--- src/rtl/h80cpu_uart_tx.sv ---
// H80CPU transmit-only UART on the IO bus.
// Byte FIFO feeding an 8N1 serializer; TXDATA/STATUS register pair.
package h80cpu_pkg;
  typedef logic [15:0] bus_addr_t;
  typedef logic [15:0] bus_data_t;
  typedef enum logic [1:0] {
    bus_cmd_read_w,
    bus_cmd_write_w,
    bus_cmd_read_b,
    bus_cmd_write_b
  } bus_cmd_t;
endpackage

module h80cpu_uart_tx
  import h80cpu_pkg::*;
#(
  parameter int CLK_FREQ   = 27000000,
  parameter int BAUD       = 115200,
  parameter int FIFO_DEPTH = 8
) (
  input  logic      clk,
  input  logic      reset,
  input  bus_addr_t addr,
  input  bus_cmd_t  cmd,
  input  logic      run,
  input  bus_data_t wr_data,
  output bus_data_t rd_data,
  output logic      done,
  output logic      uart_txp
);

  localparam int DIV = CLK_FREQ / BAUD;
  localparam int CW  = $clog2(DIV);
  localparam int AW  = $clog2(FIFO_DEPTH);
  localparam logic [CW-1:0] BAUD_LAST = CW'(DIV - 1);
  localparam logic [AW:0]   CNT_FULL  = (AW + 1)'(FIFO_DEPTH);

  typedef enum logic [1:0] {
    S_IDLE,
    S_START,
    S_DATA,
    S_STOP
  } state_t;

  state_t        r_state;
  state_t        w_state_n;
  logic [CW-1:0] r_baud, w_baud_n;
  logic [2:0]    r_bit, w_bit_n;
  logic [7:0]    r_shift, w_shift_n;
  logic          r_txp, w_txp_n;
  logic          r_done;
  bus_data_t     r_rd_data;

  logic [7:0]    r_mem [FIFO_DEPTH];
  logic [AW-1:0] r_wp, r_rp;
  logic [AW:0]   r_count;

  logic          w_full, w_empty, w_busy;
  logic          w_pending, w_wr, w_rd;
  logic          w_txd, w_stat;
  logic          w_push, w_pop, w_stall, w_complete;
  logic [3:0]    w_cnt4;
  bus_data_t     w_status;
  logic [7:0]    w_head;
  logic          w_unused;

  assign w_unused = ^{wr_data[15:8], addr[0]};

  assign w_full  = (r_count == CNT_FULL);
  assign w_empty = (r_count == '0);
  assign w_busy  = (r_state != S_IDLE);
  assign w_cnt4  = 4'(r_count);
  assign w_head  = r_mem[r_rp];

  assign w_pending = (run != r_done);
  assign w_wr   = (cmd == bus_cmd_write_w) || (cmd == bus_cmd_write_b);
  assign w_rd   = (cmd == bus_cmd_read_w) || (cmd == bus_cmd_read_b);
  assign w_txd  = (addr[15:1] == 15'd0);
  assign w_stat = (addr[15:1] == 15'd1);

  // Full is judged on the registered count, so a pop never frees a slot
  // for a push at the same edge.
  assign w_stall    = w_pending && w_wr && w_txd && w_full;
  assign w_complete = w_pending && !w_stall;
  assign w_push     = w_complete && w_wr && w_txd;

  assign w_status = {8'h00, w_cnt4, 1'b0, w_busy, w_empty, w_full};

  always_comb begin
    w_state_n = r_state;
    w_baud_n  = r_baud + CW'(1);
    w_bit_n   = r_bit;
    w_shift_n = r_shift;
    w_pop     = 1'b0;
    unique case (r_state)
      S_IDLE: begin
        w_baud_n = '0;
        if (!w_empty) begin
          w_pop     = 1'b1;
          w_shift_n = w_head;
          w_state_n = S_START;
        end
      end
      S_START: begin
        if (r_baud == BAUD_LAST) begin
          w_baud_n  = '0;
          w_bit_n   = '0;
          w_state_n = S_DATA;
        end
      end
      S_DATA: begin
        if (r_baud == BAUD_LAST) begin
          w_baud_n  = '0;
          w_shift_n = {1'b0, r_shift[7:1]};
          if (r_bit == 3'd7) begin
            w_bit_n   = '0;
            w_state_n = S_STOP;
          end else begin
            w_bit_n = r_bit + 3'd1;
          end
        end
      end
      S_STOP: begin
        if (r_baud == BAUD_LAST) begin
          w_baud_n  = '0;
          w_state_n = S_IDLE;
          if (!w_empty) begin
            w_pop     = 1'b1;
            w_shift_n = w_head;
            w_state_n = S_START;
          end
        end
      end
      default: w_state_n = S_IDLE;
    endcase
    // Line is registered from the next state so each level lasts DIV clks
    w_txp_n = 1'b1;
    if (w_state_n == S_START) w_txp_n = 1'b0;
    if (w_state_n == S_DATA)  w_txp_n = w_shift_n[0];
  end

  always_ff @(posedge clk) begin
    if (reset) begin
      r_state <= S_IDLE;
      r_baud  <= '0;
      r_bit   <= '0;
      r_shift <= '0;
      r_txp   <= 1'b1;
    end else begin
      r_state <= w_state_n;
      r_baud  <= w_baud_n;
      r_bit   <= w_bit_n;
      r_shift <= w_shift_n;
      r_txp   <= w_txp_n;
    end
  end

  always_ff @(posedge clk) begin
    if (reset) begin
      r_wp    <= '0;
      r_rp    <= '0;
      r_count <= '0;
    end else begin
      if (w_push) r_wp <= r_wp + AW'(1);
      if (w_pop)  r_rp <= r_rp + AW'(1);
      if (w_push && !w_pop) r_count <= r_count + (AW + 1)'(1);
      if (w_pop && !w_push) r_count <= r_count - (AW + 1)'(1);
    end
  end

  always_ff @(posedge clk) begin
    if (!reset && w_push) r_mem[r_wp] <= wr_data[7:0];
  end

  always_ff @(posedge clk) begin
    if (reset) begin
      r_done    <= 1'b0;
      r_rd_data <= '0;
    end else if (w_complete) begin
      r_done    <= ~r_done;
      r_rd_data <= (w_rd && w_stat) ? w_status : '0;
    end
  end

  assign rd_data  = r_rd_data;
  assign done     = r_done;
  assign uart_txp = r_txp;

endmodule
--- config.mk ---
export PLATFORM = asap7
export DESIGN_NAME = h80cpu_uart_tx
export DESIGN_NICKNAME = d
export VERILOG_FILES = /design/src/rtl/h80cpu_uart_tx.sv
export SDC_FILE = /design/constraint.sdc
export NUM_CORES = 1
export LEC_CHECK = 0
export ABC_AREA = 1
export BUFFER_PORTS_ARGS = -buffer_cell BUFx4_ASAP7_75t_R
export CAP_MARGIN = 20
export CORE_AREA = 0.8 0.8 14.3 14.5
export CORNER = WC
export CTS_CLUSTER_DIAMETER = 15
export DETAILED_ROUTE_END_ITERATION = 16
export DIE_AREA = 0 0 15.1 15.3
export PLACE_DENSITY = 0.65
export REMOVE_ABC_BUFFERS = 1
export SLEW_MARGIN = 30
export SYNTH_ARGS = -nofsm -noshare
export SYNTH_HDL_FRONTEND = slang
export SYNTH_SLANG_ARGS = --single-unit
--- constraint.sdc ---
# times in ps, capacitances in fF
create_clock -name clk -period 560 [get_ports clk]
set_input_delay 84 -clock clk [delete_from_list [all_inputs] [get_ports clk]]
set_output_delay 84 -clock clk [all_outputs]
set_load 2 [all_outputs]
==> results of run 1 <==
-- power by group through the flow --
stage | sequential (W) | clock, W | combinational (W)
2_1_floorplan | 0.000239 | 0 | 0.000233
3_3_place_gp | 0.000234 | 0 | 0.000278
3_5_place_dp | 0.000235 | 0 | 0.000280
4_1_cts | 0.000226 | 0.000119 | 0.000281
5_1_grt | 0.000228 | 0.000123 | 0.000294
6_report | 0.000226 | 0.000117 | 0.000280
-- layout make-up --
| class | count | area (µm²) | share of cell area [%] |
|---|---|---|---|
| Tap cell | 100 | 2.92 | 3.11 |
| Sequential cell | 107 | 31.2 | 33.3 |
| Tie cell | 9 | 0.394 | 0.420 |
| Timing Repair Buffer | 58 | 5.47 | 5.84 |
| Clock inverter | 2 | 0.452 | 0.483 |
| Multi-Input combinational cell | 443 | 46.7 | 49.9 |
| Inverter | 101 | 4.55 | 4.86 |
| Clock buffer | 13 | 1.97 | 2.10 |
-- through the flow --
step	cell area [µm²]	std cells	setup slack, ps
6_report	93.6	833	38.7
5_1_grt	93.6	833	3.25
4_1_cts	93.6	833	34.1
3_5_place_dp	91.2	818	38.8
3_3_place_gp	91.0	816	40.4
2_1_floorplan	82.8	660	-70.1
-- sequential cells by signal, summed over array words and instances, names as in the netlist, named ones only --
register and count:
done 1, r_mem 64, r_state 2, r_count 4, r_baud 8, r_rp 3, r_bit 3, r_shift 8
r_wp 3, uart_txp 1, rd_data 7
-- worst max-delay path: stages, from the launching register on --
cell and delay (ps):
DFFHQNx1 106, INVx1 25, NOR2x1 33, NOR2x1 49
NAND3x2 56, AOI21x1 36, FAx1 53, AND4x1 61
NAND2x1 18, NAND2x1 24, OAI21x1 19, NOR2x1 17
-- final timing paths --
check	startpoint	to	slack, ps	depth (start not counted)
worst max-delay path	r_state[0]	r_count[2]	39	11
worst min-delay path	reset	r_shift[7]	34	2
worst max register to register	r_state[0]	r_count[2]	39	11
worst min register to register	r_mem[5][1]	r_mem[5][1]	89	3
-- metal layers --
layer	vias up	share of wire, %	global-route usage (%)
M7	-	0	0
M6	0	0	0
M5	0	3.1	3.07
M4	44	9.3	2.15
M3	307	47	17.9
M2	3146	41	21.8
M1	2329	-	-
-- kinds of logic (layout without fill, tap and decap cells) --
| family | count (synthesis) | after routing | synth area share (%) |
|---|---|---|---|
| AOI/OAI and AO/OA | 218 | 218 | 28.2 |
| xor gates and xnor gates | 6 | 6 | 1.12 |
| adders and majority gates | 1 | 1 | 0.238 |
| buffers and inverters | 144 | 174 | 9.27 |
| DFF | 107 | 107 | 36.3 |
| other | 1 | 9 | 0.0509 |
| and+or+nand+nor | 218 | 218 | 24.8 |
-- Yosys cell counts, drive strengths merged --
cell type	count	area, µm²
OR4	25	2.55
AND3	14	1.34
FA	1	0.204
OAI21	86	10.0
NOR2	51	4.75
NAND3	5	1.20
XOR2	5	0.802
TIELO	1	0.0437
XNOR2	1	0.160
BUF	43	3.44
AND2	12	1.05
AO21	64	5.60
OA221	7	1.63
NOR3	3	0.481
OR2	10	0.875
AO221	7	1.02
INV	101	4.52
AND4	1	0.102
DFFHQN	107	31.2
AOI21	18	2.10
NAND2	90	8.34
OA21	30	3.06
AOI211	1	0.175
OR3	7	0.612
OA211	5	0.583
==> flow_summary_export.csv, run 1 <==
group,metric,value,unit
drt,drtIter0Drc,93,
finish,area_growth_syn_to_layout,9.02,%
die,initial_core_util,47.3,%
cts,ctsHoldBuffers,0,
die,core-area,182,µm²
finish,fillers,966,
drt,m3WireLength,776,µm
sta,hold_viol_final,0,
placement,port_buffers,35,
cts,root_buffer,"BUFx4",
worst_setup_path,critPathLaunchType,"register",
cts,cts.sinks,107,
sta,timing.final.crit_share,93.1,%
worst_setup_path,cp_max_fo,5,
die,rows,50,
worst_setup_path,path_class,"register to register",
finish,fin_util,51.6,%
worst_setup_path,cp.arrival,597,ps
finish,drive_gt1_share,22.5,%
power,fin_total_pwr,0.000623,W
synthesis,seq_area_frac_synth,36.3,%
sta,setup_violations,0,
cts,cts_tree,"built",
cts,worstSkewPairLatency,99,ps
synthesis,syn-mean-instance-area,0.124,µm²
power,ir_drop,3.11,mV
die,die_y,15.3,µm
sta,fin_crit,521,ps
global_route,grt_overflow_total,0,
sta,whs,34.2,ps
power,p_switching,0.000231,W
cts,cts.htree.levels,3,
finish,mostFrequentLayoutCell,"DFFHQNx1",
power,p_int,0.000391,W
sta,max_freq,1.92,GHz
cts,cts_resized,0,
die,die_w,15.1,µm
drt,wl_m4,155,µm
power,pwr-share-seq,36.3,%
sta,slew_headroom,48.6,%
drt,vias,5826,
cts,cts_setup_buffers,0,
drt,routed_via_density,6.99,
global_route,grt_pass1_wl,2.69,mm
sta,rsz0062_at_grt,"false",
drt,drtPass1Iterations,3,
synthesis,synth_seq_cells,107,
sta,final_max_slew_viol_count,0,
die,die_area,231,µm²
drt,drcViolationCount,0,
synthesis,synth_area,85.9,µm²
cts,clockBufferDepth,2,
global_route,grt_util_all_layers,9.21,%
finish,layout_common_cells,"DFFHQNx1 (107), INVx1 (96), OAI21x1 (86)",
synthesis,synth.yosys.warnings,1,
power,combPwrFrac,44.9,%
synthesis,synth_cell_type_count,34,
die,io_pins,55,
cts,clk_pin_slew,48,ps
drt,ant_nets,0,
drt,wirelength,1.66,mm
finish,antennaDiodeCount,0,
placement,routabilityCongestion,0.578,
job,cap_violations,0,
outcome,run_status,"finished clean",
min_path,hp-class,"input port to register",
global_route,grt_max_degree,27,
power,leakagePower,1140,nW
sta,worstMarginPinSlew,164,ps
global_route,grt_pass1_vias,5509,
drt,route.detailed.wl_per_inst,1.99,µm
power,swShare,37.1,%
finish,layout.nets,767,
cts,cts_buffers,9,
power,power_density,6660,nW/µm²
placement,hpwl,1.15,mm
sta,skew,7.36,ps
worst_setup_path,cp_data_required_time,636,ps
drt,m2_length,677,µm
sta,fin_tns_setup,0,ps
power,clkPwrFrac,18.8,%
synthesis,syn_inst,695,
worst_setup_path,end_kind,"register",
Power figures use the tool's default switching activity.
==> run 2, diff against run 1 <==
--- a/config.mk
+++ b/config.mk
@@ -5,14 +5,14 @@
 export SDC_FILE = /design/constraint.sdc
 export NUM_CORES = 1
 export LEC_CHECK = 0
-export ABC_AREA = 1
+export ABC_AREA = 0
 export BUFFER_PORTS_ARGS = -buffer_cell BUFx4_ASAP7_75t_R
 export CAP_MARGIN = 20
-export CORE_AREA = 0.8 0.8 14.3 14.5
+export CORE_AREA = 0.8 0.8 13.7 13.9
 export CORNER = WC
 export CTS_CLUSTER_DIAMETER = 15
 export DETAILED_ROUTE_END_ITERATION = 16
-export DIE_AREA = 0 0 15.1 15.3
+export DIE_AREA = 0 0 14.5 14.7
 export PLACE_DENSITY = 0.65
 export REMOVE_ABC_BUFFERS = 1
 export SLEW_MARGIN = 30
==> constraint.sdc (replaced) <==
# times in ps, capacitances in fF
create_clock -name clk -period 635 [get_ports clk]
set_input_delay 95.25 -clock clk [delete_from_list [all_inputs] [get_ports clk]]
set_output_delay 95.25 -clock clk [all_outputs]
set_load 2 [all_outputs]
==> run 2 against run 1 <==
Effect of this change: total power fell by 31%; area after synthesis shrank 9.0%; first-iteration DRC count is 1.1% lower; core utilization fell by 0.82 points; flip-flop and latch count is the same; critical path depth decreased by 2; routed wire length down 20%; register-to-register slack improved by 56 ps; synthesized cell count down 12%; via count is 11% lower; clock-buffer cell count rose by 1; die area shrank 7.7%; largest cell class unchanged; largest power group is now registers; highest routed layer unchanged.
==> flow_summary_export.csv, run 2 <==
group,metric,value,unit
sta,skew,7.18,ps
sta,setup_slack,94.3,ps
global_route,grt_overflow_total,0,
sta,rsz0062_at_grt,"false",
die,die_area,213,µm²
finish,top_regs,"r_mem: 64 flops, r_baud: 8 flops, r_shift: 8 flops",
cts,cts_setup_buffers,0,
worst_setup_path,slowest_stage,"DFFHQNx1",
sta,setup_violations,0,
worst_setup_path,cp_data_required_time,711,ps
die,die_y,14.7,µm
placement,port_buffers,35,
power,leakagePower,1100,nW
drt,drtPass1Iterations,4,
synthesis,synth_cell_type_count,35,
sta,final_max_slew_viol_count,0,
global_route,grt_util_all_layers,7.92,%
die,core-area,167,µm²
outcome,run_status,"finished clean",
synthesis,synth_common_cells,"DFFHQNx1 (107), NAND2x1 (105), OA21x2 (84), INVx1 (59), OR3x1 (34)",
cts,root_buffer,"BUFx4",
finish,top_register,"r_mem",
drt,vias,5161,
finish,drive_gt1_share,35.9,%
placement,routabilityCongestion,0.539,
synthesis,synth_area_leaders,"DFFHQNx1 (40%), NAND2x1 (12%), OA21x2 (11%)",
min_path,hp-class,"input port to register",
die,initial_core_util,46.9,%
sta,fin_crit,541,ps
sta,hold_viol_final,0,
finish,antennaDiodeCount,0,
sta,whs,45.7,ps
drt,ant_nets,0,
cts,cts_resized,0,
synthesis,synth_seq_cells,107,
cts,clockBufferDepth,2,
drt,drtIter0Drc,92,
finish,mostFrequentLayoutCell,"DFFHQNx1",
synthesis,syn_inst,611,
sta,worstMarginPinSlew,181,ps
placement,dp_cells,726,
sta,slew_headroom,43.4,%
synthesis,synth_area,78.2,µm²
finish,layout.nets,679,
global_route,grt_pass1_vias,4831,
worst_setup_path,regToRegSetupSlack,94,ps
sta,max_freq,1.85,GHz
synthesis,ys.flop_type,"DFFHQNx1",
placement,dp_slack,21.6,ps
finish,fin_util,50.8,%
cts,cts.htree.levels,3,
global_route,grt_pass1_wl,2.19,mm
synthesis,syn-mean-instance-area,0.128,µm²
worst_setup_path,critPathLaunchType,"register",
drt,drcViolationCount,0,
sta,timing.final.crit_share,85.2,%
global_route,grt_max_degree,22,
worst_setup_path,crit_chain,"AND3x1 -> AO21x1 -> OR5x2 -> NAND3x1 -> INVx1 -> FAx1 -> INVx1 -> AO21x1 -> OA211x2",
cts,clk_pin_slew,44,ps
synthesis,synthArstFlopShare,0,%
synthesis,synth_top_area_share,39.9,%
power,ir_drop,2.11,mV
worst_setup_path,slowest_delay,111,ps
cts,worstSkewPairLatency,99,ps
die,io_pins,55,
cts,cts_tree,"built",
drt,route.detailed.wl_per_inst,1.80,µm
die,die_w,14.5,µm
finish,layout_common_cells,"DFFHQNx1 (106), NAND2x1 (105), OA21x2 (84)",
die,rows,48,
drt,wirelength,1.33,mm
synthesis,yosysTopAreaCell,"DFFHQNx1",
finish,largest_reg_flops,64,
cts,ctsHoldBuffers,0,
power,power_density,5100,nW/µm²
job,cap_violations,0,
placement,hpwl,946,µm
cts,cts_buffers,9,
cts,cts.sinks,107,
synthesis,synth.yosys.warnings,1,
finish,layoutNonFillerInstCount,742,
worst_setup_path,path_class,"register to register",
finish,fillers,866,
synthesis,seq_area_frac_synth,39.9,%
drt,routed_via_density,6.96,
worst_setup_path,cp_max_fo,5,
worst_setup_path,cp.arrival,617,ps
finish,area_growth_syn_to_layout,8.15,%
worst_setup_path,end_kind,"register",
synthesis,yosysMostFrequentCell,"DFFHQNx1",
## run 2: changes by cell type in the layout (fill, tap and decap cells not counted), sizes merged, moves of 6 or more
cell / change
OAI21: -80
OA21: +54
AO21: -42
NOR2: -42
INV: -41
OA211: +28
OR3: +27
NAND2: +15
OR4: -11
AOI21: -8
AND2: +7
AOI211: +6
OA221: -6
## run 2: cell type report
type | instances | area (µm²) | share of cell area (%)
Tie cell | 9 | 0.394 | 0.466
Multi-Input combinational cell | 400 | 40.4 | 47.7
Clock inverter | 2 | 0.175 | 0.207
Clock buffer | 14 | 1.74 | 2.05
Sequential cell | 107 | 31.2 | 36.9
Timing Repair Buffer | 55 | 5.28 | 6.24
Tap cell | 96 | 2.80 | 3.31
Inverter | 59 | 2.58 | 3.05
## run 2: final timing paths
kind                    start     endpoint  cells past startpoint
setup / recovery   r_count[2]   r_count[1]                      9
hold / removal          reset   rd_data[2]                      2
setup reg to reg   r_count[2]   r_count[1]                      9
hold reg to reg   r_mem[2][3]  r_mem[2][3]                      2
## run 2: logic make-up after synthesis
| logic type | synth area share, % |
|---|---|
| xor+xnor | 1.64 |
| fa+ha+maj | 0.261 |
| compound gates | 24.0 |
| buf+inv | 8.39 |
| simple gates | 25.7 |
| other cells | 0.0560 |
| flops | 39.9 |
## run 2: where the power goes
part           switching, W  internal [W]
clock network     0.0000497     0.0000405
registers         0.0000134      0.000177
logic             0.0000754     0.0000732
## run 2: per-layer routing
| metal | share of wire [%] | global-route usage (%) | vias to the layer above | wire, µm |
|---|---|---|---|---|
| M4 | 5.8 | 2.76 | 44 | 77 |
| M6 | 0 | 0 | 0 | 0 |
| M7 | 0 | 0 | - | 0 |
| M3 | 50 | 16.4 | 179 | 664 |
| M1 | - | - | 2110 | - |
| M2 | 41 | 17.6 | 2828 | 552 |
| M5 | 2.8 | 1.67 | 0 | 37 |
## run 2: through the flow
step | instance area [µm²] | setup TNS (ps) | power [W]
after global routing | 84.5 | 0 | 0.000445
final | 84.5 | 0 | 0.000431
after global placement | 82.6 | 0 | 0.000345
after floorplan | 74.5 | -28.6 | 0.000317
after detailed placement | 82.6 | 0 | 0.000347
after CTS | 84.5 | 0 | 0.000433
## run 2: critical path: cells and delay by family (launching register included)
| kind | cells | cell delay [ps] |
|---|---|---|
| AOI/OAI and AO/OA | 3 | 107 |
| buffers and inverters | 2 | 46 |
| DFF | 1 | 111 |
| and+or+nand+nor | 3 | 174 |
| adders and majority gates | 1 | 80 |
